Note: the PDK is modified. The flow below ran on IHP SG13G2 with a modified .lib file, in which the cells' delays, pin capacitances and power were randomly rescaled. The results are therefore not those of the original IHP SG13G2. The other PDK files (.lef, .gds, wire RC) are unchanged.

===== src/rtl/breadboard_sweeper.sv =====
// Steps the breadboard through all 16 input rows, captures f_in after a settle interval,
// streams each captured row over valid/ready and folds it into a rotate-XOR signature.
module breadboard_sweeper #(
  parameter int unsigned SETTLE = 6
) (
  input  logic       i_clk,
  input  logic       i_rst,
  input  logic       i_start,
  input  logic       i_abort,
  input  logic [9:0] i_f_in,
  input  logic       i_row_ready,
  output logic       o_w,
  output logic       o_x,
  output logic       o_y,
  output logic       o_z,
  output logic       o_row_valid,
  output logic [3:0] o_row_index,
  output logic [9:0] o_row_data,
  output logic       o_busy,
  output logic       o_done,
  output logic [9:0] o_sig
);

  localparam logic [7:0] SettleLast = 8'(SETTLE - 1);

  typedef enum logic [1:0] {StIdle, StDrive, StPresent, StDone} state_e;

  state_e     r_state;
  logic [3:0] r_row;
  logic [7:0] r_cnt;
  logic       r_valid;
  logic [3:0] r_index;
  logic [9:0] r_data;
  logic       r_busy;
  logic       r_done;
  logic [9:0] r_sig;

  logic w_xfer;
  logic w_last;
  logic w_settled;

  assign w_xfer    = r_valid & i_row_ready;
  assign w_last    = (r_row == 4'hF);
  assign w_settled = (r_cnt == SettleLast);

  always_ff @(posedge i_clk) begin
    if (i_rst) begin
      r_state <= StIdle;
      r_row   <= '0;
      r_cnt   <= '0;
      r_valid <= 1'b0;
      r_index <= '0;
      r_data  <= '0;
      r_busy  <= 1'b0;
      r_done  <= 1'b0;
      r_sig   <= '0;
    end else begin
      r_done <= 1'b0;
      unique case (r_state)
        StIdle: begin
          if (i_start) begin
            r_row   <= '0;
            r_cnt   <= '0;
            r_sig   <= '0;
            r_busy  <= 1'b1;
            r_state <= StDrive;
          end
        end
        StDrive: begin
          // Abort takes priority over a capture on the same edge, so sig stays frozen.
          if (i_abort) begin
            r_busy  <= 1'b0;
            r_state <= StIdle;
          end else if (w_settled) begin
            r_data  <= i_f_in;
            r_index <= r_row;
            r_sig   <= {r_sig[8:0], r_sig[9]} ^ i_f_in;
            r_valid <= 1'b1;
            r_state <= StPresent;
          end else begin
            r_cnt <= r_cnt + 8'd1;
          end
        end
        StPresent: begin
          if (w_xfer || i_abort) begin
            r_valid <= 1'b0;
          end
          if (i_abort) begin
            r_busy  <= 1'b0;
            r_state <= StIdle;
          end else if (w_xfer) begin
            if (w_last) begin
              r_busy  <= 1'b0;
              r_done  <= 1'b1;
              r_state <= StDone;
            end else begin
              r_row   <= r_row + 4'd1;
              r_cnt   <= '0;
              r_state <= StDrive;
            end
          end
        end
        StDone: begin
          r_state <= StIdle;
        end
        default: begin
          r_state <= StIdle;
        end
      endcase
    end
  end

  assign {o_w, o_x, o_y, o_z} = r_row;
  assign o_row_valid          = r_valid;
  assign o_row_index          = r_index;
  assign o_row_data           = r_data;
  assign o_busy               = r_busy;
  assign o_done               = r_done;
  assign o_sig                = r_sig;

endmodule


===== config.mk =====
export PLATFORM = ihp-sg13g2
export DESIGN_NAME = breadboard_sweeper
export DESIGN_NICKNAME = d
export VERILOG_FILES = /design/src/rtl/breadboard_sweeper.sv
export SDC_FILE = /design/constraint.sdc
export NUM_CORES = 1
export LEC_CHECK = 0
export BUFFER_PORTS_ARGS = -buffer_cell sg13g2_buf_4
export CORE_MARGIN = 25
export CORE_UTILIZATION = 55
export CTS_BUF_LIST = sg13g2_buf_16
export CTS_CLUSTER_SIZE = 5
export DETAILED_ROUTE_END_ITERATION = 8
export GPL_ROUTABILITY_DRIVEN = 0
export LIB_FILES = /design/modified/sg13g2_stdcell_typ_1p20V_25C.lib
export PLACE_DENSITY = 0.81
export SLEW_MARGIN = 20
export SYNTH_ARGS = -nofsm -noshare
export SYNTH_HDL_FRONTEND = slang
export SYNTH_SLANG_ARGS = --single-unit

===== constraint.sdc =====
create_clock -name i_clk -period 2.15 [get_ports i_clk]
set_input_delay 0.5375 -clock i_clk [delete_from_list [all_inputs] [get_ports i_clk]]
set_output_delay 0.5375 -clock i_clk [all_outputs]
set_load 0.02 [all_outputs]

===== ihp-sg13g2_excerpts/config.mk =====
# From ihp-sg13g2/config.mk (excerpt)
# The design's config.mk overrides what is set with ?=.
export DONT_USE_CELLS += \
sg13g2_lgcp_1 \
sg13g2_sighold \
sg13g2_slgcp_1 \
sg13g2_dfrbp_2
export MIN_ROUTING_LAYER    ?= Metal2
export MAX_ROUTING_LAYER    ?= Metal5

===== ihp-sg13g2_excerpts/tech.lef =====
# From ihp-sg13g2/lef/sg13g2_tech.lef (excerpt)
LAYER Metal2
  TYPE ROUTING ;
  DIRECTION VERTICAL ;
  PITCH 0.48 ;
  WIDTH 0.20 ;
END Metal2
LAYER Metal3
  TYPE ROUTING ;
  DIRECTION HORIZONTAL ;
  PITCH 0.42 ;
  WIDTH 0.20 ;
END Metal3
LAYER Metal4
  TYPE ROUTING ;
  DIRECTION VERTICAL ;
  PITCH 0.48 ;
  WIDTH 0.20 ;
END Metal4
LAYER Metal5
  TYPE ROUTING ;
  DIRECTION HORIZONTAL ;
  PITCH 0.42 ;
  WIDTH 0.20 ;
END Metal5
# From ihp-sg13g2/lef/sg13g2_stdcell.lef (excerpt)
SITE CoreSite
  CLASS CORE ;
  SIZE 0.48 BY 3.78 ;
END CoreSite

===== ihp-sg13g2_excerpts/setRC.tcl =====
# From ihp-sg13g2/setRC.tcl (excerpt)
# kohm/um and pF/um, for estimates until the routed wires are extracted.
set_layer_rc -layer Metal2 -resistance 2.53519E-03 -capacitance 1.69121E-04
set_layer_rc -layer Metal3 -resistance 1.54329E-03 -capacitance 1.82832E-04
set_layer_rc -layer Metal4 -resistance 6.31424E-04 -capacitance 1.66454E-04
set_layer_rc -layer Metal5 -resistance 6.84051E-04 -capacitance 8.57431E-05
set_wire_rc -signal -resistance 2.07259E-03 -capacitance 1.73072E-04
set_wire_rc -clock -resistance 2.48603E-03 -capacitance 1.44812E-04

===== ihp-sg13g2_excerpts/modified/cells.lib =====
/* modified .lib: these are not the original PDK's values */
/* An excerpt, not the whole library; the values are the modified ones that the flow read. It holds,
   for a selection of cell families, the type with the most instances after synthesis (run 1). Some
   cells of the worst setup path after layout (run 1) are included. Delay tables are given for some
   arcs of that path, cut to the rows and columns near its slews and loads. The other tables are
   samples, cut to their first index points. Everything else is left out. */
/* /design/modified/sg13g2_stdcell_typ_1p20V_25C.lib (modified) */
library (sg13g2_stdcell_typ_1p20V_25C) {
  delay_model : table_lookup;
  capacitive_load_unit (1,pf);
  leakage_power_unit : "1pW";
  time_unit : "1ns";
  voltage_unit : "1V";
  nom_voltage : 1.2;
  power_lut_template (POWER_7x7ds1) {
    variable_1 : input_transition_time;
    variable_2 : total_output_net_capacitance;
  }
  lu_table_template (TIMING_DELAY_7x7ds1) {
    variable_1 : input_net_transition;
    variable_2 : total_output_net_capacitance;
  }
  power_lut_template (passive_POWER_7x1ds1) {
    variable_1 : input_transition_time;
  }
  cell (sg13g2_a21oi_1) {
    area : 9.072;
    cell_leakage_power : 60.6728;
    pin (Y) {
      direction : "output";
      function : "!((A1*A2)+B1)";
    }
    pin (A1) {
      direction : "input";
      capacitance : 0.00250155;
      rise_capacitance : 0.00247831;
      fall_capacitance : 0.00252479;
    }
    pin (A2) {
      direction : "input";
      capacitance : 0.00253108;
      rise_capacitance : 0.00256953;
      fall_capacitance : 0.00249262;
    }
    pin (B1) {
      direction : "input";
      capacitance : 0.00238898;
      rise_capacitance : 0.0024475;
      fall_capacitance : 0.00233047;
    }
  }
  cell (sg13g2_a21oi_2) {
    area : 14.5152;
    pin (Y) {
      direction : "output";
      function : "!((A1*A2)+B1)";
      timing () {
        related_pin : "A2";
        timing_sense : negative_unate;
        timing_type : combinational;
        cell_rise (TIMING_DELAY_7x7ds1) {
          index_1 ("0.0186, 0.0966");
          index_2 ("0.001, 0.0468");
          values ( \
            "0.0362067, 0.131863", \
            "0.0557695, 0.155388" \
          );
        }
      }
    }
    pin (A1) {
      direction : "input";
      capacitance : 0.00482482;
      rise_capacitance : 0.00477923;
      fall_capacitance : 0.00487041;
    }
    pin (A2) {
      direction : "input";
      capacitance : 0.00504663;
      rise_capacitance : 0.00512223;
      fall_capacitance : 0.00497104;
    }
    pin (B1) {
      direction : "input";
      capacitance : 0.00468129;
      rise_capacitance : 0.00479877;
      fall_capacitance : 0.0045638;
    }
  }
  cell (sg13g2_and2_1) {
    area : 9.072;
    cell_leakage_power : 132.106;
    pin (X) {
      direction : "output";
      function : "(A*B)";
      timing () {
        related_pin : "A";
        timing_sense : positive_unate;
        timing_type : combinational;
        cell_rise (TIMING_DELAY_7x7ds1) {
          index_1 ("0.0186, 0.0966");
          index_2 ("0.001, 0.0234");
          values ( \
            "0.0609937, 0.124275", \
            "0.0906082, 0.154785" \
          );
        }
      }
    }
    pin (A) {
      direction : "input";
      capacitance : 0.00226288;
      rise_capacitance : 0.00226449;
      fall_capacitance : 0.00226126;
    }
    pin (B) {
      direction : "input";
      capacitance : 0.00225715;
      rise_capacitance : 0.00230465;
      fall_capacitance : 0.00220964;
    }
  }
  cell (sg13g2_buf_1) {
    area : 7.2576;
    cell_leakage_power : 101.492;
    pin (X) {
      direction : "output";
      function : "A";
      timing () {
        related_pin : "A";
        timing_sense : positive_unate;
        timing_type : combinational;
        cell_rise (TIMING_DELAY_7x7ds1) {
          index_1 ("0.174, 0.3294, 0.6408, 1.263");
          index_2 ("0.039, 0.0648, 0.108");
          values ( \
            "0.216486, 0.289142, 0.410517", \
            "0.248648, 0.320975, 0.442207", \
            "0.295038, 0.367273, 0.488055", \
            "0.361785, 0.433444, 0.554389" \
          );
        }
      }
    }
    pin (A) {
      direction : "input";
      capacitance : 0.00212759;
      rise_capacitance : 0.00215517;
      fall_capacitance : 0.00210001;
    }
  }
  cell (sg13g2_dfrbpq_1) {
    area : 48.9888;
    cell_leakage_power : 311.415;
    pin (Q) {
      direction : "output";
      function : "IQ";
      timing () {
        related_pin : "CLK";
        timing_sense : non_unate;
        timing_type : rising_edge;
        cell_fall (TIMING_DELAY_7x7ds1) {
          index_1 ("0.0186, 0.0966");
          index_2 ("0.001, 0.0234, 0.039");
          values ( \
            "0.143485, 0.19448, 0.22667", \
            "0.178461, 0.229573, 0.261891" \
          );
        }
      }
    }
    pin (CLK) {
      direction : "input";
      capacitance : 0.00182799;
      rise_capacitance : 0.00195977;
      fall_capacitance : 0.00167424;
      internal_power () {
        rise_power (passive_POWER_7x1ds1) {
          index_1 ("0.0186, 0.0966");
          values ( \
            "0.00927931, 0.00895482" \
          );
        }
      }
    }
    pin (D) {
      direction : "input";
      capacitance : 0.000936949;
      rise_capacitance : 0.00093029;
      fall_capacitance : 0.000943615;
    }
    pin (RESET_B) {
      direction : "input";
      capacitance : 0.0033572;
      rise_capacitance : 0.00336375;
      fall_capacitance : 0.00335173;
    }
    ff (IQ,IQN) {
      clear : "RESET_B'";
      clocked_on : "CLK";
      next_state : "D";
    }
  }
  cell (sg13g2_inv_1) {
    area : 5.4432;
    cell_leakage_power : 42.2121;
    pin (Y) {
      direction : "output";
      function : "!(A)";
      timing () {
        related_pin : "A";
        timing_sense : negative_unate;
        timing_type : combinational;
        cell_rise (TIMING_DELAY_7x7ds1) {
          index_1 ("0.0186, 0.0966, 0.174");
          index_2 ("0.001, 0.0234");
          values ( \
            "0.0166574, 0.0687665", \
            "0.0322651, 0.103177", \
            "0.040062, 0.130434" \
          );
        }
      }
    }
    pin (A) {
      direction : "input";
      capacitance : 0.00260938;
      rise_capacitance : 0.00265647;
      fall_capacitance : 0.0025623;
    }
  }
  cell (sg13g2_mux2_1) {
    area : 18.144;
    cell_leakage_power : 160.12;
    pin (X) {
      direction : "output";
      function : "(!S*A0)+(S*A1)";
      timing () {
        related_pin : "A0";
        timing_sense : positive_unate;
        timing_type : combinational;
        cell_rise (TIMING_DELAY_7x7ds1) {
          index_1 ("0.0186, 0.0966");
          index_2 ("0.001, 0.0234");
          values ( \
            "0.0544337, 0.103091", \
            "0.0789026, 0.127789" \
          );
        }
      }
      internal_power () {
        related_pin : "S";
        rise_power (POWER_7x7ds1) {
          index_1 ("0.0186, 0.0966, 0.174");
          index_2 ("0.001, 0.0234");
          values ( \
            "0.0114367, 0.0119163", \
            "0.0113216, 0.0117769", \
            "0.0112823, 0.0116484" \
          );
        }
      }
    }
    pin (A0) {
      direction : "input";
      capacitance : 0.00191858;
      rise_capacitance : 0.00194788;
      fall_capacitance : 0.00188928;
    }
    pin (A1) {
      direction : "input";
      capacitance : 0.00199038;
      rise_capacitance : 0.00201956;
      fall_capacitance : 0.0019612;
    }
    pin (S) {
      direction : "input";
      capacitance : 0.00348471;
      rise_capacitance : 0.00351665;
      fall_capacitance : 0.00345278;
    }
  }
  cell (sg13g2_nand2_1) {
    area : 7.2576;
    cell_leakage_power : 83.683;
    pin (Y) {
      direction : "output";
      function : "!(A*B)";
      internal_power () {
        related_pin : "B";
        rise_power (POWER_7x7ds1) {
          index_1 ("0.0186, 0.0966, 0.174");
          index_2 ("0.001, 0.0234, 0.039");
          values ( \
            "0.00174552, 0.00187754, 0.00185545", \
            "0.00160901, 0.00175573, 0.00176038", \
            "0.00171311, 0.00170054, 0.00173375" \
          );
        }
      }
    }
    pin (A) {
      direction : "input";
      capacitance : 0.00279935;
      rise_capacitance : 0.00283981;
      fall_capacitance : 0.00275889;
    }
    pin (B) {
      direction : "input";
      capacitance : 0.00288878;
      rise_capacitance : 0.00300315;
      fall_capacitance : 0.00277439;
    }
  }
  cell (sg13g2_nand2_2) {
    area : 10.8864;
    pin (Y) {
      direction : "output";
      function : "!(A*B)";
      timing () {
        related_pin : "B";
        timing_sense : negative_unate;
        timing_type : combinational;
        cell_fall (TIMING_DELAY_7x7ds1) {
          index_1 ("0.174, 0.3294, 0.6408");
          index_2 ("0.001, 0.0468");
          values ( \
            "0.0558738, 0.159345", \
            "0.0690758, 0.200266", \
            "0.0862277, 0.264239" \
          );
        }
      }
    }
    pin (A) {
      direction : "input";
      capacitance : 0.00542387;
      rise_capacitance : 0.00551369;
      fall_capacitance : 0.00533406;
    }
    pin (B) {
      direction : "input";
      capacitance : 0.00554174;
      rise_capacitance : 0.00577374;
      fall_capacitance : 0.00530973;
    }
  }
  cell (sg13g2_nand4_1) {
    area : 10.8864;
    pin (Y) {
      direction : "output";
      function : "!(A*B*C*D)";
      timing () {
        related_pin : "C";
        timing_sense : negative_unate;
        timing_type : combinational;
        cell_fall (TIMING_DELAY_7x7ds1) {
          index_1 ("0.0966, 0.174, 0.3294");
          index_2 ("0.001, 0.0234");
          values ( \
            "0.0828236, 0.226811", \
            "0.0969828, 0.247404", \
            "0.117897, 0.284393" \
          );
        }
      }
    }
    pin (A) {
      direction : "input";
      capacitance : 0.0027849;
      rise_capacitance : 0.0028154;
      fall_capacitance : 0.00275439;
    }
    pin (B) {
      direction : "input";
      capacitance : 0.00292003;
      rise_capacitance : 0.00301377;
      fall_capacitance : 0.00282628;
    }
    pin (C) {
      direction : "input";
      capacitance : 0.0029382;
      rise_capacitance : 0.00304427;
      fall_capacitance : 0.00283213;
    }
    pin (D) {
      direction : "input";
      capacitance : 0.00290936;
      rise_capacitance : 0.00302763;
      fall_capacitance : 0.0027911;
    }
  }
  cell (sg13g2_nor2_1) {
    area : 7.2576;
    cell_leakage_power : 82.9235;
    pin (Y) {
      direction : "output";
      function : "!(A+B)";
    }
    pin (A) {
      direction : "input";
      capacitance : 0.00206766;
      rise_capacitance : 0.00204828;
      fall_capacitance : 0.00208704;
    }
    pin (B) {
      direction : "input";
      capacitance : 0.00198496;
      rise_capacitance : 0.00203508;
      fall_capacitance : 0.00193483;
    }
  }
  cell (sg13g2_nor3_2) {
    area : 16.3296;
    pin (Y) {
      direction : "output";
      function : "!(A+B+C)";
      timing () {
        related_pin : "B";
        timing_sense : negative_unate;
        timing_type : combinational;
        cell_rise (TIMING_DELAY_7x7ds1) {
          index_1 ("0.0966, 0.174, 0.3294");
          index_2 ("0.0468, 0.078");
          values ( \
            "0.334307, 0.488634", \
            "0.363636, 0.518258", \
            "0.419637, 0.578042" \
          );
        }
      }
    }
    pin (A) {
      direction : "input";
      capacitance : 0.00391659;
      rise_capacitance : 0.00387186;
      fall_capacitance : 0.00396132;
    }
    pin (B) {
      direction : "input";
      capacitance : 0.00391122;
      rise_capacitance : 0.0039101;
      fall_capacitance : 0.00391234;
    }
    pin (C) {
      direction : "input";
      capacitance : 0.00378886;
      rise_capacitance : 0.00390534;
      fall_capacitance : 0.00367237;
    }
  }
  cell (sg13g2_nor4_2) {
    area : 21.7728;
    pin (Y) {
      direction : "output";
      function : "!(A+B+C+D)";
      timing () {
        related_pin : "A";
        timing_sense : negative_unate;
        timing_type : combinational;
        cell_rise (TIMING_DELAY_7x7ds1) {
          index_1 ("0.0186, 0.0966");
          index_2 ("0.001, 0.0468, 0.078");
          values ( \
            "0.124548, 0.432448, 0.638953", \
            "0.153059, 0.461574, 0.668821" \
          );
        }
      }
    }
    pin (A) {
      direction : "input";
      capacitance : 0.00391604;
      rise_capacitance : 0.0038708;
      fall_capacitance : 0.00396127;
    }
    pin (B) {
      direction : "input";
      capacitance : 0.00388767;
      rise_capacitance : 0.00387587;
      fall_capacitance : 0.00389946;
    }
    pin (C) {
      direction : "input";
      capacitance : 0.003857;
      rise_capacitance : 0.0038761;
      fall_capacitance : 0.0038379;
    }
    pin (D) {
      direction : "input";
      capacitance : 0.0037631;
      rise_capacitance : 0.0038887;
      fall_capacitance : 0.0036375;
    }
  }
  cell (sg13g2_o21ai_1) {
    area : 9.072;
    cell_leakage_power : 81.0496;
    pin (Y) {
      direction : "output";
      function : "!((A1+A2)*B1)";
      timing () {
        related_pin : "A1";
        timing_sense : negative_unate;
        timing_type : combinational;
        cell_rise (TIMING_DELAY_7x7ds1) {
          index_1 ("0.0186, 0.0966");
          index_2 ("0.001, 0.0234, 0.039");
          values ( \
            "0.0534732, 0.178902, 0.264787", \
            "0.0762786, 0.204826, 0.290938" \
          );
        }
      }
    }
    pin (A1) {
      direction : "input";
      capacitance : 0.0030344;
      rise_capacitance : 0.00311776;
      fall_capacitance : 0.00295103;
    }
    pin (A2) {
      direction : "input";
      capacitance : 0.00300654;
      rise_capacitance : 0.00317479;
      fall_capacitance : 0.00283829;
    }
    pin (B1) {
      direction : "input";
      capacitance : 0.00288867;
      rise_capacitance : 0.00296966;
      fall_capacitance : 0.00280768;
    }
  }
  cell (sg13g2_or3_2) {
    area : 14.5152;
    cell_leakage_power : 109.046;
    pin (X) {
      direction : "output";
      function : "(A+B+C)";
      timing () {
        related_pin : "A";
        timing_sense : positive_unate;
        timing_type : combinational;
        cell_rise (TIMING_DELAY_7x7ds1) {
          index_1 ("0.0186, 0.0966");
          index_2 ("0.001, 0.0468");
          values ( \
            "0.0700006, 0.139238", \
            "0.11115, 0.181052" \
          );
        }
      }
    }
    pin (A) {
      direction : "input";
      capacitance : 0.00191341;
      rise_capacitance : 0.00191955;
      fall_capacitance : 0.00190727;
    }
    pin (B) {
      direction : "input";
      capacitance : 0.00186594;
      rise_capacitance : 0.00189168;
      fall_capacitance : 0.00184019;
    }
    pin (C) {
      direction : "input";
      capacitance : 0.00177357;
      rise_capacitance : 0.0018463;
      fall_capacitance : 0.00170083;
    }
  }
  cell (sg13g2_tiehi) {
    area : 7.2576;
    cell_leakage_power : 37.743;
    pin (L_HI) {
      direction : "output";
      function : "1";
    }
  }
  cell (sg13g2_xnor2_1) {
    area : 14.5152;
    cell_leakage_power : 206.453;
    pin (Y) {
      direction : "output";
      function : "!(A^B)";
      timing () {
        related_pin : "A";
        timing_sense : non_unate;
        timing_type : combinational;
        cell_rise (TIMING_DELAY_7x7ds1) {
          index_1 ("0.0186, 0.0966");
          index_2 ("0.001, 0.0234");
          values ( \
            "0.0587478, 0.201328", \
            "0.0884928, 0.23607" \
          );
        }
      }
    }
    pin (A) {
      direction : "input";
      capacitance : 0.00466609;
      rise_capacitance : 0.00469363;
      fall_capacitance : 0.00463854;
    }
    pin (B) {
      direction : "input";
      capacitance : 0.0042233;
      rise_capacitance : 0.00424098;
      fall_capacitance : 0.00420562;
    }
  }
}

Results with the modified .lib:
# ---- The excerpt's cells in the synthesized netlist (run 1)
# lib_cell count area_um2
set synth_cell_usage {}
lappend synth_cell_usage {dfrbpq_1 41 2008.5}
lappend synth_cell_usage {nand2_1 24 174.2}
lappend synth_cell_usage {nor2_1 19 137.9}
lappend synth_cell_usage {mux2_1 18 326.6}
lappend synth_cell_usage {a21oi_1 16 145.2}
lappend synth_cell_usage {a21oi_2 10 145.2}
lappend synth_cell_usage {xnor2_1 10 145.2}
lappend synth_cell_usage {nand2_2 10 108.9}
lappend synth_cell_usage {inv_1 9 49.0}
lappend synth_cell_usage {nand4_1 7 76.2}
lappend synth_cell_usage {and2_1 7 63.5}
lappend synth_cell_usage {o21ai_1 6 54.4}
lappend synth_cell_usage {buf_1 5 36.3}
lappend synth_cell_usage {nor3_2 2 32.7}
lappend synth_cell_usage {nor4_2 1 21.8}
lappend synth_cell_usage {or3_2 1 14.5}
lappend synth_cell_usage {tiehi 1 7.3}
lappend synth_cell_usage {{types not in the excerpt (11)} 44 457.1}
lappend synth_cell_usage {{all cells} 231 4004.3}

# ---- Slew, load and delay along the final worst setup path (run 1)
# With extracted wires. A load is pins plus wire; the timer also models wire resistance, so a delay can differ from the table's value at that load.
dict set report layout_path_start {
  path_kind {register -> register}
  launch_clk_at_ns 0.1549
}
# lib_cell arc edge_in_out input_wire_delay_ns in_slew_ns fanout load_cap_pF arc_delay_ns t_out_ns
set layout_arcs {}
lappend layout_arcs {dfrbpq_1 {CLK to Q} {rise to fall} 0.0000 0.0210 6 0.0234 0.1955 0.3503}
lappend layout_arcs {nor4_2 {A to Y} {fall to rise} 0.0003 0.0723 1 0.0041 0.1648 0.5154}
lappend layout_arcs {nand4_1 {C to Y} {rise to fall} 0.0000 0.1105 5 0.0205 0.2116 0.7270}
lappend layout_arcs {nor3_2 {B to Y} {fall to rise} 0.0002 0.1994 7 0.0526 0.4005 1.1277}
lappend layout_arcs {buf_1 {A to X} {rise to rise} 0.0014 0.3986 8 0.0576 0.3107 1.4399}
lappend layout_arcs {nand2_2 {B to Y} {rise to fall} 0.0009 0.2421 1 0.0097 0.0836 1.5243}
lappend layout_arcs {a21oi_2 {A2 to Y} {fall to rise} 0.0001 0.0507 1 0.0049 0.0526 1.5770}
dict set report layout_path_end {
  t_arrival_ns 1.5771
  t_required_ns 2.1921
  setup_slack_ns 0.6150
}

Results with the modified .lib:
==> results.py, run 1 <==
metrics = {
    "setup_path": {
        "max_stage_delay_ns": 0.40,
        "worst_setup_path_start_kind": "flip-flop",
        "setup.worst_path.end_class": "flip-flop",
        "worstPathArrival_ns": 1.58,
        "critical_path.max_fanout": 8,
        "critical_path_required_ns": 2.19,
        "criticalPathCategory": "flip-flop to flip-flop",
        "worstPathCellList": "nor4_2, nand4_1, nor3_2, buf_1, nand2_2, a21oi_2",
        "critPathSlowestCell": "nor3_2",
    },
    "timing": {
        "setup_tns_ns": 0,
        "clock-skew-final_ns": 0.00140,
        "grt_setup_unrepaired": "no",
        "tightestPinTransition_ns": 0.399,
        "max_clock_freq_mhz": 651,
        "timing.final.setup_violations": 0,
        "worst_slew_margin_rel": 0.841,
        "final.min_clock_period_ns": 1.53,
        "final-hold-violation-count": 0,
        "timing.final.max_slew_violations": 0,
        "layout_worst_path_cycle_share": 0.714,
        "drv_fanout": 0,
    },
    "pwr": {
        "maximum_ir_drop_on_the_vdd_rail_uv": 3750,
        "power.static_leakage_nw": 105,
        "pwr_density_cell_mw_per_mm2": 345,
    },
    "yosys": {
        "avgSynthCellArea_um2": 17.3,
        "synth-seq-cells": 41,
        "seq_area_frac_synth": 0.502,
        "yosysWarnings": 1,
        "post-synth-top-area-cell": "dfrbpq_1",
        "syn-instance-count": 231,
        "yosysUniqueCellTypes": 28,
        "synth_top_cell_area_share": 0.502,
        "netlist_area_mm2": 0.00400,
        "netlist_top_cells_area": "dfrbpq_1, mux2_1, nand2_1",
    },
    "clock_tree": {
        "post_cts.resized_instances": 0,
        "cts.clk_slew.worst_paths_ns": 0.02,
        "tritoncts_num_sinks": 41,
        "worst_skew_pair_later_pin_latency_ns": 0.16,
        "clockBufferDepth": 2,
        "post_cts.repair.setup_buffers": 0,
        "holdBufCountCts": 0,
        "htree_levels": 3,
        "cts_root_buffer": "buf_16",
        "cts_made_buffers": 9,
        "tritoncts": "built",
    },
    "layout": {
        "finalNetCount": 344,
        "flow.area_growth_from_synthesis_pct": 34.3,
        "mostFrequentLayoutCell": "buf_4",
        "register_area_mm2": 0.00201,
        "layout-drive-gt1-share": 0.234,
        "final_cell_mix": "buf_4, dfrbpq_1, tiehi",
        "fill_cells": 303,
        "antenna_cells": 0,
        "multi_input_logic_area_mm2": 0.00184,
        "layout.core_utilization": 0.765,
        "postLayoutCellArea_mm2": 0.00538,
    },
    "place": {
        "placement.io_buffers": 45,
        "dpl-instance-area_mm2": 0.00493,
        "detailed_place_hpwl_um": 6000,
    },
    "global_route": {
        "groute.usage.overall": 0.0612,
        "antenna_found_initial": 0,
        "wire_length_of_the_first_global_routing_pass_um": 12300,
        "maximum_number_of_pins_on_one_net_before_global_route_repair": 9,
        "first_global_vias": 1931,
        "overflow": 0,
    },
    "die": {
        "die_w_um": 135,
        "initial_core_util": 0.570,
        "die-height_um": 135,
        "floorplan.tapcells": 0,
        "fp-row-count": 22,
        "dieArea_mm2": 0.0183,
        "ios": 46,
        "area_of_the_core_mm2": 0.00703,
    },
    "run_status": {
        "run_status": "completed",
    },
    "drt": {
        "drtPass1Iterations": 4,
        "via_count": 1832,
        "avgViaCountPerCell": 5.49,
        "count_of_antenna_violating_nets_left_after_detailed_routing": 0,
        "first_iter_violations": 99,
        "drt-total-wl_um": 7840,
        "detail_route.wl_per_cell_um": 23.5,
        "remaining_drc_errors": 0,
    },
    "run": {
        "maxCapViolations": 0,
    },
    "worst_hold_path": {
        "hold_path_class": "flip-flop to flip-flop",
    },
}
cell families (layout without fill, tap and decap cells):
group           Yosys count  in the layout  share of synthesized area
flops                    41             41                      0.502
buf+inv                  18             81                     0.0367
xor+xnor                 10             10                     0.0362
mux                      18             18                     0.0816
other cells               1             41                    0.00181
simple gates            104            104                      0.235
compound gates           39             39                      0.107
stage by stage:
stage,instances,worst slack [ns],hold WS (ns),power [mW]
2_1_floorplan,271,0.900,0.282,0.993
3_3_place_gp,318,0.652,0.240,1.04
3_5_place_dp,318,0.648,0.246,1.04
4_1_cts,334,0.620,0.251,1.87
5_1_grt,334,0.478,0.263,1.91
6_report,334,0.615,0.252,1.85
where the power goes:
group	switching [mW]	total (mW)	internal (mW)
Clock	0.212	0.813	0.601
Combinational	0.0707	0.142	0.0711
Sequential	0.0102	0.900	0.890
worst max-delay path, delay by kind of cell, from the launching register on:
kind	cells	cell delay [ns]
AO/OA/AOI/OAI	1	0.05
buffers and inverters	1	0.31
flip-flops	1	0.20
AND/OR/NAND/NOR	4	0.85
flip-flops by register name, indices dropped and copies added (netlist names):
signal and cells:
o_busy 1, o_done 1, o_row_data 10, o_row_index 4
o_row_valid 1, o_sig 10, r_cnt 8, r_row 4
r_state 2
final timing paths:
path	startpoint	endpoint	slack (ns)	cells after the start
max	r_cnt[4]$_SDFFE_PP0P_	o_row_data[1]$_SDFFE_PP0P_	0.62	6
min	o_row_data[4]$_SDFFE_PP0P_	o_row_data[4]$_SDFFE_PP0P_	0.25	2
max reg2reg	r_cnt[4]$_SDFFE_PP0P_	o_row_data[1]$_SDFFE_PP0P_	0.62	6
min reg2reg	o_row_data[4]$_SDFFE_PP0P_	o_row_data[4]$_SDFFE_PP0P_	0.25	2
synth_stat cells (all sizes together):
master / n
tiehi: 1
xnor2: 10
and3: 2
or3: 1
a21o: 4
and4: 1
mux2: 18
nor2: 19
a22oi: 3
nand3: 2
a21oi: 26
buf: 9
inv: 9
and2: 7
nand2b: 6
nand2: 34
nor2b: 15
nand4: 7
dfrbpq: 41
nor3: 9
nor4: 1
o21ai: 6
layer usage:
layer   vias up  GRT usage  routed length [µm]
Metal1      974          -                   -
Metal2      838      0.161                4420
Metal3       18     0.0922                3320
Metal4        2          0                  89
Metal5        -          0                  13
layout make-up:
| type | instances | share of cell area |
|---|---|---|
| sequential | 41 | 0.374 |
| clock buffer | 9 | 0.0759 |
| timing repair buffer | 56 | 0.136 |
| multi-input combinational | 171 | 0.343 |
| tie | 41 | 0.0553 |
| clock inverter | 7 | 0.00709 |
| inverter | 9 | 0.00911 |
No activity file was read; power rests on OpenSTA's default activity.
==> inputs of run 2 (changes only) <==
- CORE_UTILIZATION: 55 -> 50
- PLACE_DENSITY: 0.81 -> 0.77
- clock period: 2.15 -> 1.4 ns (I/O delays scaled with it)
Results with the modified .lib:
==> run 2 against run 1 <==
Net effect: final cell count grew 0.30%; register-to-register slack lost 0.40 ns; via count shrank 2.5%; worst hold slack lost 0.0014 ns; utilization shrank 6.7 points; critical path type unchanged; largest cell class unchanged.
==> results.py, run 2 (synthesis gave the netlist of run 1 again) <==
metrics = {
    "layout": {
        "flow.area_growth_from_synthesis_pct": 34.5,
        "final_cell_mix": "buf_4, dfrbpq_1, tiehi",
        "fill_cells": 362,
        "mostFrequentLayoutCell": "buf_4",
        "antenna_cells": 0,
        "layout-drive-gt1-share": 0.239,
        "finalNetCount": 345,
        "layout_cells_excl_fill": 335,
    },
    "drt": {
        "count_of_antenna_violating_nets_left_after_detailed_routing": 0,
        "avgViaCountPerCell": 5.33,
        "drtPass1Iterations": 4,
        "metal2_length_um": 4290,
        "remaining_drc_errors": 0,
        "first_iter_violations": 63,
        "wl_metal4_um": 57,
        "via_count": 1786,
        "routed-wl-metal3_um": 3340,
        "drt-total-wl_um": 7690,
        "detail_route.wl_per_cell_um": 22.9,
    },
    "die": {
        "area_of_the_core_mm2": 0.00772,
        "ios": 46,
        "fp-row-count": 23,
        "die-height_um": 139,
        "die_w_um": 139,
        "dieArea_mm2": 0.0195,
        "initial_core_util": 0.519,
        "floorplan.tapcells": 0,
    },
    "pwr": {
        "overall_power_mw": 2.85,
        "power.static_leakage_nw": 130,
        "pwr_density_cell_mw_per_mm2": 529,
        "maximum_ir_drop_on_the_vdd_rail_uv": 4780,
    },
    "clock_tree": {
        "post_cts.resized_instances": 0,
        "tritoncts": "built",
        "htree_levels": 3,
        "cts_root_buffer": "buf_16",
        "holdBufCountCts": 0,
        "clockBufferDepth": 2,
        "cts_made_buffers": 9,
        "tritoncts_num_sinks": 41,
        "post_cts.repair.setup_buffers": 0,
        "cts.clk_slew.worst_paths_ns": 0.02,
        "worst_skew_pair_later_pin_latency_ns": 0.16,
    },
    "timing": {
        "timing.final.max_slew_violations": 0,
        "drv_fanout": 0,
        "worst_hold_slack_ns": 0.250,
        "max_clock_freq_mhz": 842,
        "worst_slew_margin_rel": 0.884,
        "final-hold-violation-count": 0,
        "final.min_clock_period_ns": 1.19,
        "tightestPinTransition_ns": 0.290,
        "setup_tns_ns": 0,
        "grt_setup_unrepaired": "no",
        "clock-skew-final_ns": 0.00272,
        "timing.final.setup_violations": 0,
        "layout_worst_path_cycle_share": 0.849,
    },
    "global_route": {
        "overflow": 0,
        "groute.usage.overall": 0.0554,
        "wire_length_of_the_first_global_routing_pass_um": 11900,
        "first_global_vias": 1866,
        "maximum_number_of_pins_on_one_net_before_global_route_repair": 9,
        "antenna_found_initial": 0,
    },
    "setup_path": {
        "critPathTopFamily": "simple AND/OR/NAND/NOR gates",
        "critPathSlowestCell": "buf_1",
        "critical_path_required_ns": 1.44,
        "criticalPathCategory": "flip-flop to flip-flop",
        "worst_setup_path_start_kind": "flip-flop",
        "setup.worst_path.end_class": "flip-flop",
        "critPathBufInv": 1,
        "worstPathCellList": "nor4_2, nand4_1, nor3_2, buf_1, nand2_1, a21oi_1",
        "critical_path.max_fanout": 8,
        "worstPathArrival_ns": 1.23,
        "max_stage_delay_ns": 0.25,
    },
    "place": {
        "placedCellCount": 319,
        "detailed_place_hpwl_um": 6100,
        "placement.io_buffers": 45,
    },
    "run": {
        "maxCapViolations": 0,
    },
    "worst_hold_path": {
        "hold_path_class": "flip-flop to flip-flop",
    },
    "run_status": {
        "run_status": "completed",
    },
}
-- run 2: changes by cell type in the layout (fill, tap and decap cells not counted), sizes merged --
cell  change
buf       +1
-- run 2: metrics by stage --
stage / instance area, µm² / setup WS, ns / utilization
2_1_floorplan: 4290 / 0.338 / -
3_3_place_gp: 4940 / 0.230 / 0.640
3_5_place_dp: 4940 / 0.192 / 0.640
4_1_cts: 5390 / 0.188 / 0.698
5_1_grt: 5390 / 0.0975 / 0.698
6_report: 5390 / 0.212 / 0.698
-- run 2: worst paths after layout --
path                                                 start                          to  slack [ns]  depth (start not counted)
worst min-delay path            o_row_data[0]$_SDFFE_PP0P_  o_row_data[0]$_SDFFE_PP0P_        0.25                          2
worst max register to register       r_cnt[4]$_SDFFE_PP0P_  o_row_data[9]$_SDFFE_PP0P_        0.21                          6
worst max-delay path                 r_cnt[4]$_SDFFE_PP0P_  o_row_data[9]$_SDFFE_PP0P_        0.21                          6
worst min register to register  o_row_data[0]$_SDFFE_PP0P_  o_row_data[0]$_SDFFE_PP0P_        0.25                          2
-- run 2: routing by layer --
| metal | vias up | GRT usage | share of wire |
|---|---|---|---|
| Metal4 | 0 | 0 | 0.0074 |
| Metal5 | - | 0 | 0 |
| Metal3 | 19 | 0.0876 | 0.43 |
| Metal2 | 789 | 0.140 | 0.56 |
| Metal1 | 978 | - | - |
-- run 2: layout make-up --
cell class | instances | area [µm²] | share of cell area
timing repair buffer | 57 | 744 | 0.138
sequential | 41 | 2010 | 0.373
inverter | 9 | 49.0 | 0.00909
multi-input combinational | 171 | 1840 | 0.342
clock buffer | 9 | 408 | 0.0758
tie | 41 | 298 | 0.0552
clock inverter | 7 | 38.1 | 0.00707
-- run 2: report_power, final --
group / switching, mW / internal [mW]
clock network: 0.328 / 0.923
logic: 0.104 / 0.110
registers: 0.0177 / 1.37
total: 0.449 / 2.40
-- run 2: tightest hold or removal path, cell delays in order (launching register included) --
cell      delay (ns)
dfrbpq_1        0.16
nand2_1         0.03
a21oi_1         0.03
==> inputs of run 3 (changes only) <==
- CORE_UTILIZATION: 50 -> 55
- PLACE_DENSITY: 0.77 -> 0.81
- clock period: 1.4 -> 1.2 ns (I/O delays scaled with it)
Results with the modified .lib:
==> run 3 against run 2 <==
Net effect: first-iteration DRC count grew 110%; worst hold slack better by 0.0022 ns; global-route usage rose by 0.64 points; worst setup slack worse by 0.12 ns; maximum frequency grew 6.9%; sequential power increased by 17%; clock-buffer cell count stayed put; critical endpoint is now o_row_data[1]$_SDFFE_PP0P_; largest cell class unchanged; largest power group unchanged.
==> results.py, run 3 (synthesis gave the netlist of run 1 again) <==
metrics = {
    "global_route": {
        "first_global_vias": 1925,
        "maximum_number_of_pins_on_one_net_before_global_route_repair": 9,
        "overflow": 0,
        "groute.usage.overall": 0.0618,
        "wire_length_of_the_first_global_routing_pass_um": 12400,
        "antenna_found_initial": 0,
    },
    "die": {
        "ios": 46,
        "initial_core_util": 0.570,
        "area_of_the_core_mm2": 0.00703,
        "die_w_um": 135,
        "floorplan.tapcells": 0,
        "die-height_um": 135,
        "dieArea_mm2": 0.0183,
        "fp-row-count": 22,
    },
    "layout": {
        "layout_cells_excl_fill": 343,
        "postLayoutCellArea_mm2": 0.00546,
        "final_cell_mix": "buf_4, dfrbpq_1, tiehi",
        "layout-drive-gt1-share": 0.236,
        "finalNetCount": 353,
        "antenna_cells": 0,
        "mostFrequentLayoutCell": "buf_4",
        "layout.core_utilization": 0.777,
        "flow.area_growth_from_synthesis_pct": 36.3,
    },
    "clock_tree": {
        "htree_levels": 3,
        "cts_root_buffer": "buf_16",
        "tritoncts": "built",
        "cts_made_buffers": 9,
        "tritoncts_num_sinks": 41,
        "clockBufferDepth": 2,
        "cts.clk_slew.worst_paths_ns": 0.02,
        "worst_skew_pair_later_pin_latency_ns": 0.16,
    },
    "pwr": {
        "pwr_density_cell_mw_per_mm2": 611,
        "combinationalPowerShare": 0.075,
        "power.switching_fraction": 0.161,
        "power.static_leakage_nw": 103,
        "seq_power_share": 0.484,
        "intPower_mw": 2.80,
        "sw_pwr_uw": 536,
        "maximum_ir_drop_on_the_vdd_rail_uv": 10700,
        "overall_power_mw": 3.34,
        "pwr-share-clk": 0.440,
    },
    "place": {
        "placement.io_buffers": 45,
        "detailed_place_hpwl_um": 6180,
        "dpl-instance-area_mm2": 0.00500,
        "placedCellCount": 326,
    },
    "drt": {
        "via_count": 1802,
        "first_iter_violations": 130,
        "drtPass1Iterations": 4,
        "count_of_antenna_violating_nets_left_after_detailed_routing": 0,
        "remaining_drc_errors": 0,
        "drt-total-wl_um": 7740,
        "detail_route.wl_per_cell_um": 22.6,
        "avgViaCountPerCell": 5.25,
    },
    "run": {
        "maxCapViolations": 0,
    },
    "timing": {
        "max_clock_freq_mhz": 900,
        "clock-skew-final_ns": 0.00227,
        "timing.final.setup_violations": 0,
        "setup_tns_ns": 0,
        "grt_setup_unrepaired": "no",
        "final.min_clock_period_ns": 1.11,
        "timing.final.max_slew_violations": 0,
        "worst_slew_margin_rel": 0.905,
        "drv_fanout": 0,
        "final-hold-violation-count": 0,
        "layout_worst_path_cycle_share": 0.926,
        "tightestPinTransition_ns": 0.238,
    },
    "setup_path": {
        "setup.worst_path.end_class": "flip-flop",
        "criticalPathCategory": "flip-flop to flip-flop",
        "worstPathArrival_ns": 1.16,
        "critical_path.max_fanout": 6,
        "worst_setup_path_start_kind": "flip-flop",
        "critical_path_required_ns": 1.25,
    },
    "run_status": {
        "run_status": "completed",
    },
    "worst_hold_path": {
        "hold_path_class": "flip-flop to flip-flop",
    },
}
## run 3: cell count changes in the layout (fill, tap and decap cells not counted)
cell / change
buf_1: +7
buf_4: +2
buf_2: -1
## run 3: path summary, 6_finish.rpt
path | slack (ns) | to | cells after the start | startpoint
worst max register to register | 0.09 | o_row_data[1]$_SDFFE_PP0P_ | 7 | r_cnt[4]$_SDFFE_PP0P_
worst min-delay path | 0.25 | o_row_data[6]$_SDFFE_PP0P_ | 2 | o_row_data[6]$_SDFFE_PP0P_
worst max-delay path | 0.09 | o_row_data[1]$_SDFFE_PP0P_ | 7 | r_cnt[4]$_SDFFE_PP0P_
worst min register to register | 0.25 | o_row_data[6]$_SDFFE_PP0P_ | 2 | o_row_data[6]$_SDFFE_PP0P_
## run 3: repair_timing
| action | 4_1_cts | 5_1_grt |
|---|---|---|
| resized for setup | 0 | 0 |
| setup endpoints to repair | 0 | 20 |
| setup buffers | 0 | 1 |
| hold buffers | 0 | 0 |
## run 3: critical path: stages, from the launching register on
cell	delay, ns
dfrbpq_1	0.19
nor4_2	0.16
nand4_1	0.10
buf_4	0.10
or3_2	0.21
buf_1	0.14
nand2_1	0.05
a21oi_2	0.04
## run 3: power by group through the flow
stage          clock (mW)  combinational [mW]  sequential [mW]
6_report             1.47               0.251             1.62
5_1_grt              1.53               0.278             1.62
4_1_cts              1.48               0.251             1.62
3_5_place_dp            0               0.247             1.63
3_3_place_gp            0               0.244             1.63
2_1_floorplan           0               0.149             1.63
## run 3: cell type report
cell class | count | area [µm²]
Clock inverter | 7 | 38.1
Inverter | 9 | 49.0
Fill cell | 290 | 1570
Tie cell | 41 | 298
Clock buffer | 9 | 408
Multi-Input combinational cell | 171 | 1840
Sequential cell | 41 | 2010
Timing Repair Buffer | 65 | 815
## run 3: per-layer routing
layer	track usage	wire, µm	share of wire	vias to the layer above
Metal5	0	0	0	-
Metal4	0	137	0.018	0
Metal1	-	-	-	998
Metal2	0.166	4460	0.58	771
Metal3	0.0900	3150	0.41	33
## run 3: per-stage QoR
stage / hold WS (ns) / setup WS [ns]
6_report: 0.252 / 0.0885
3_5_place_dp: 0.246 / 0.0502
3_3_place_gp: 0.245 / 0.0888
2_1_floorplan: 0.282 / 0.173
5_1_grt: 0.265 / 0.00447
4_1_cts: 0.253 / 0.0475
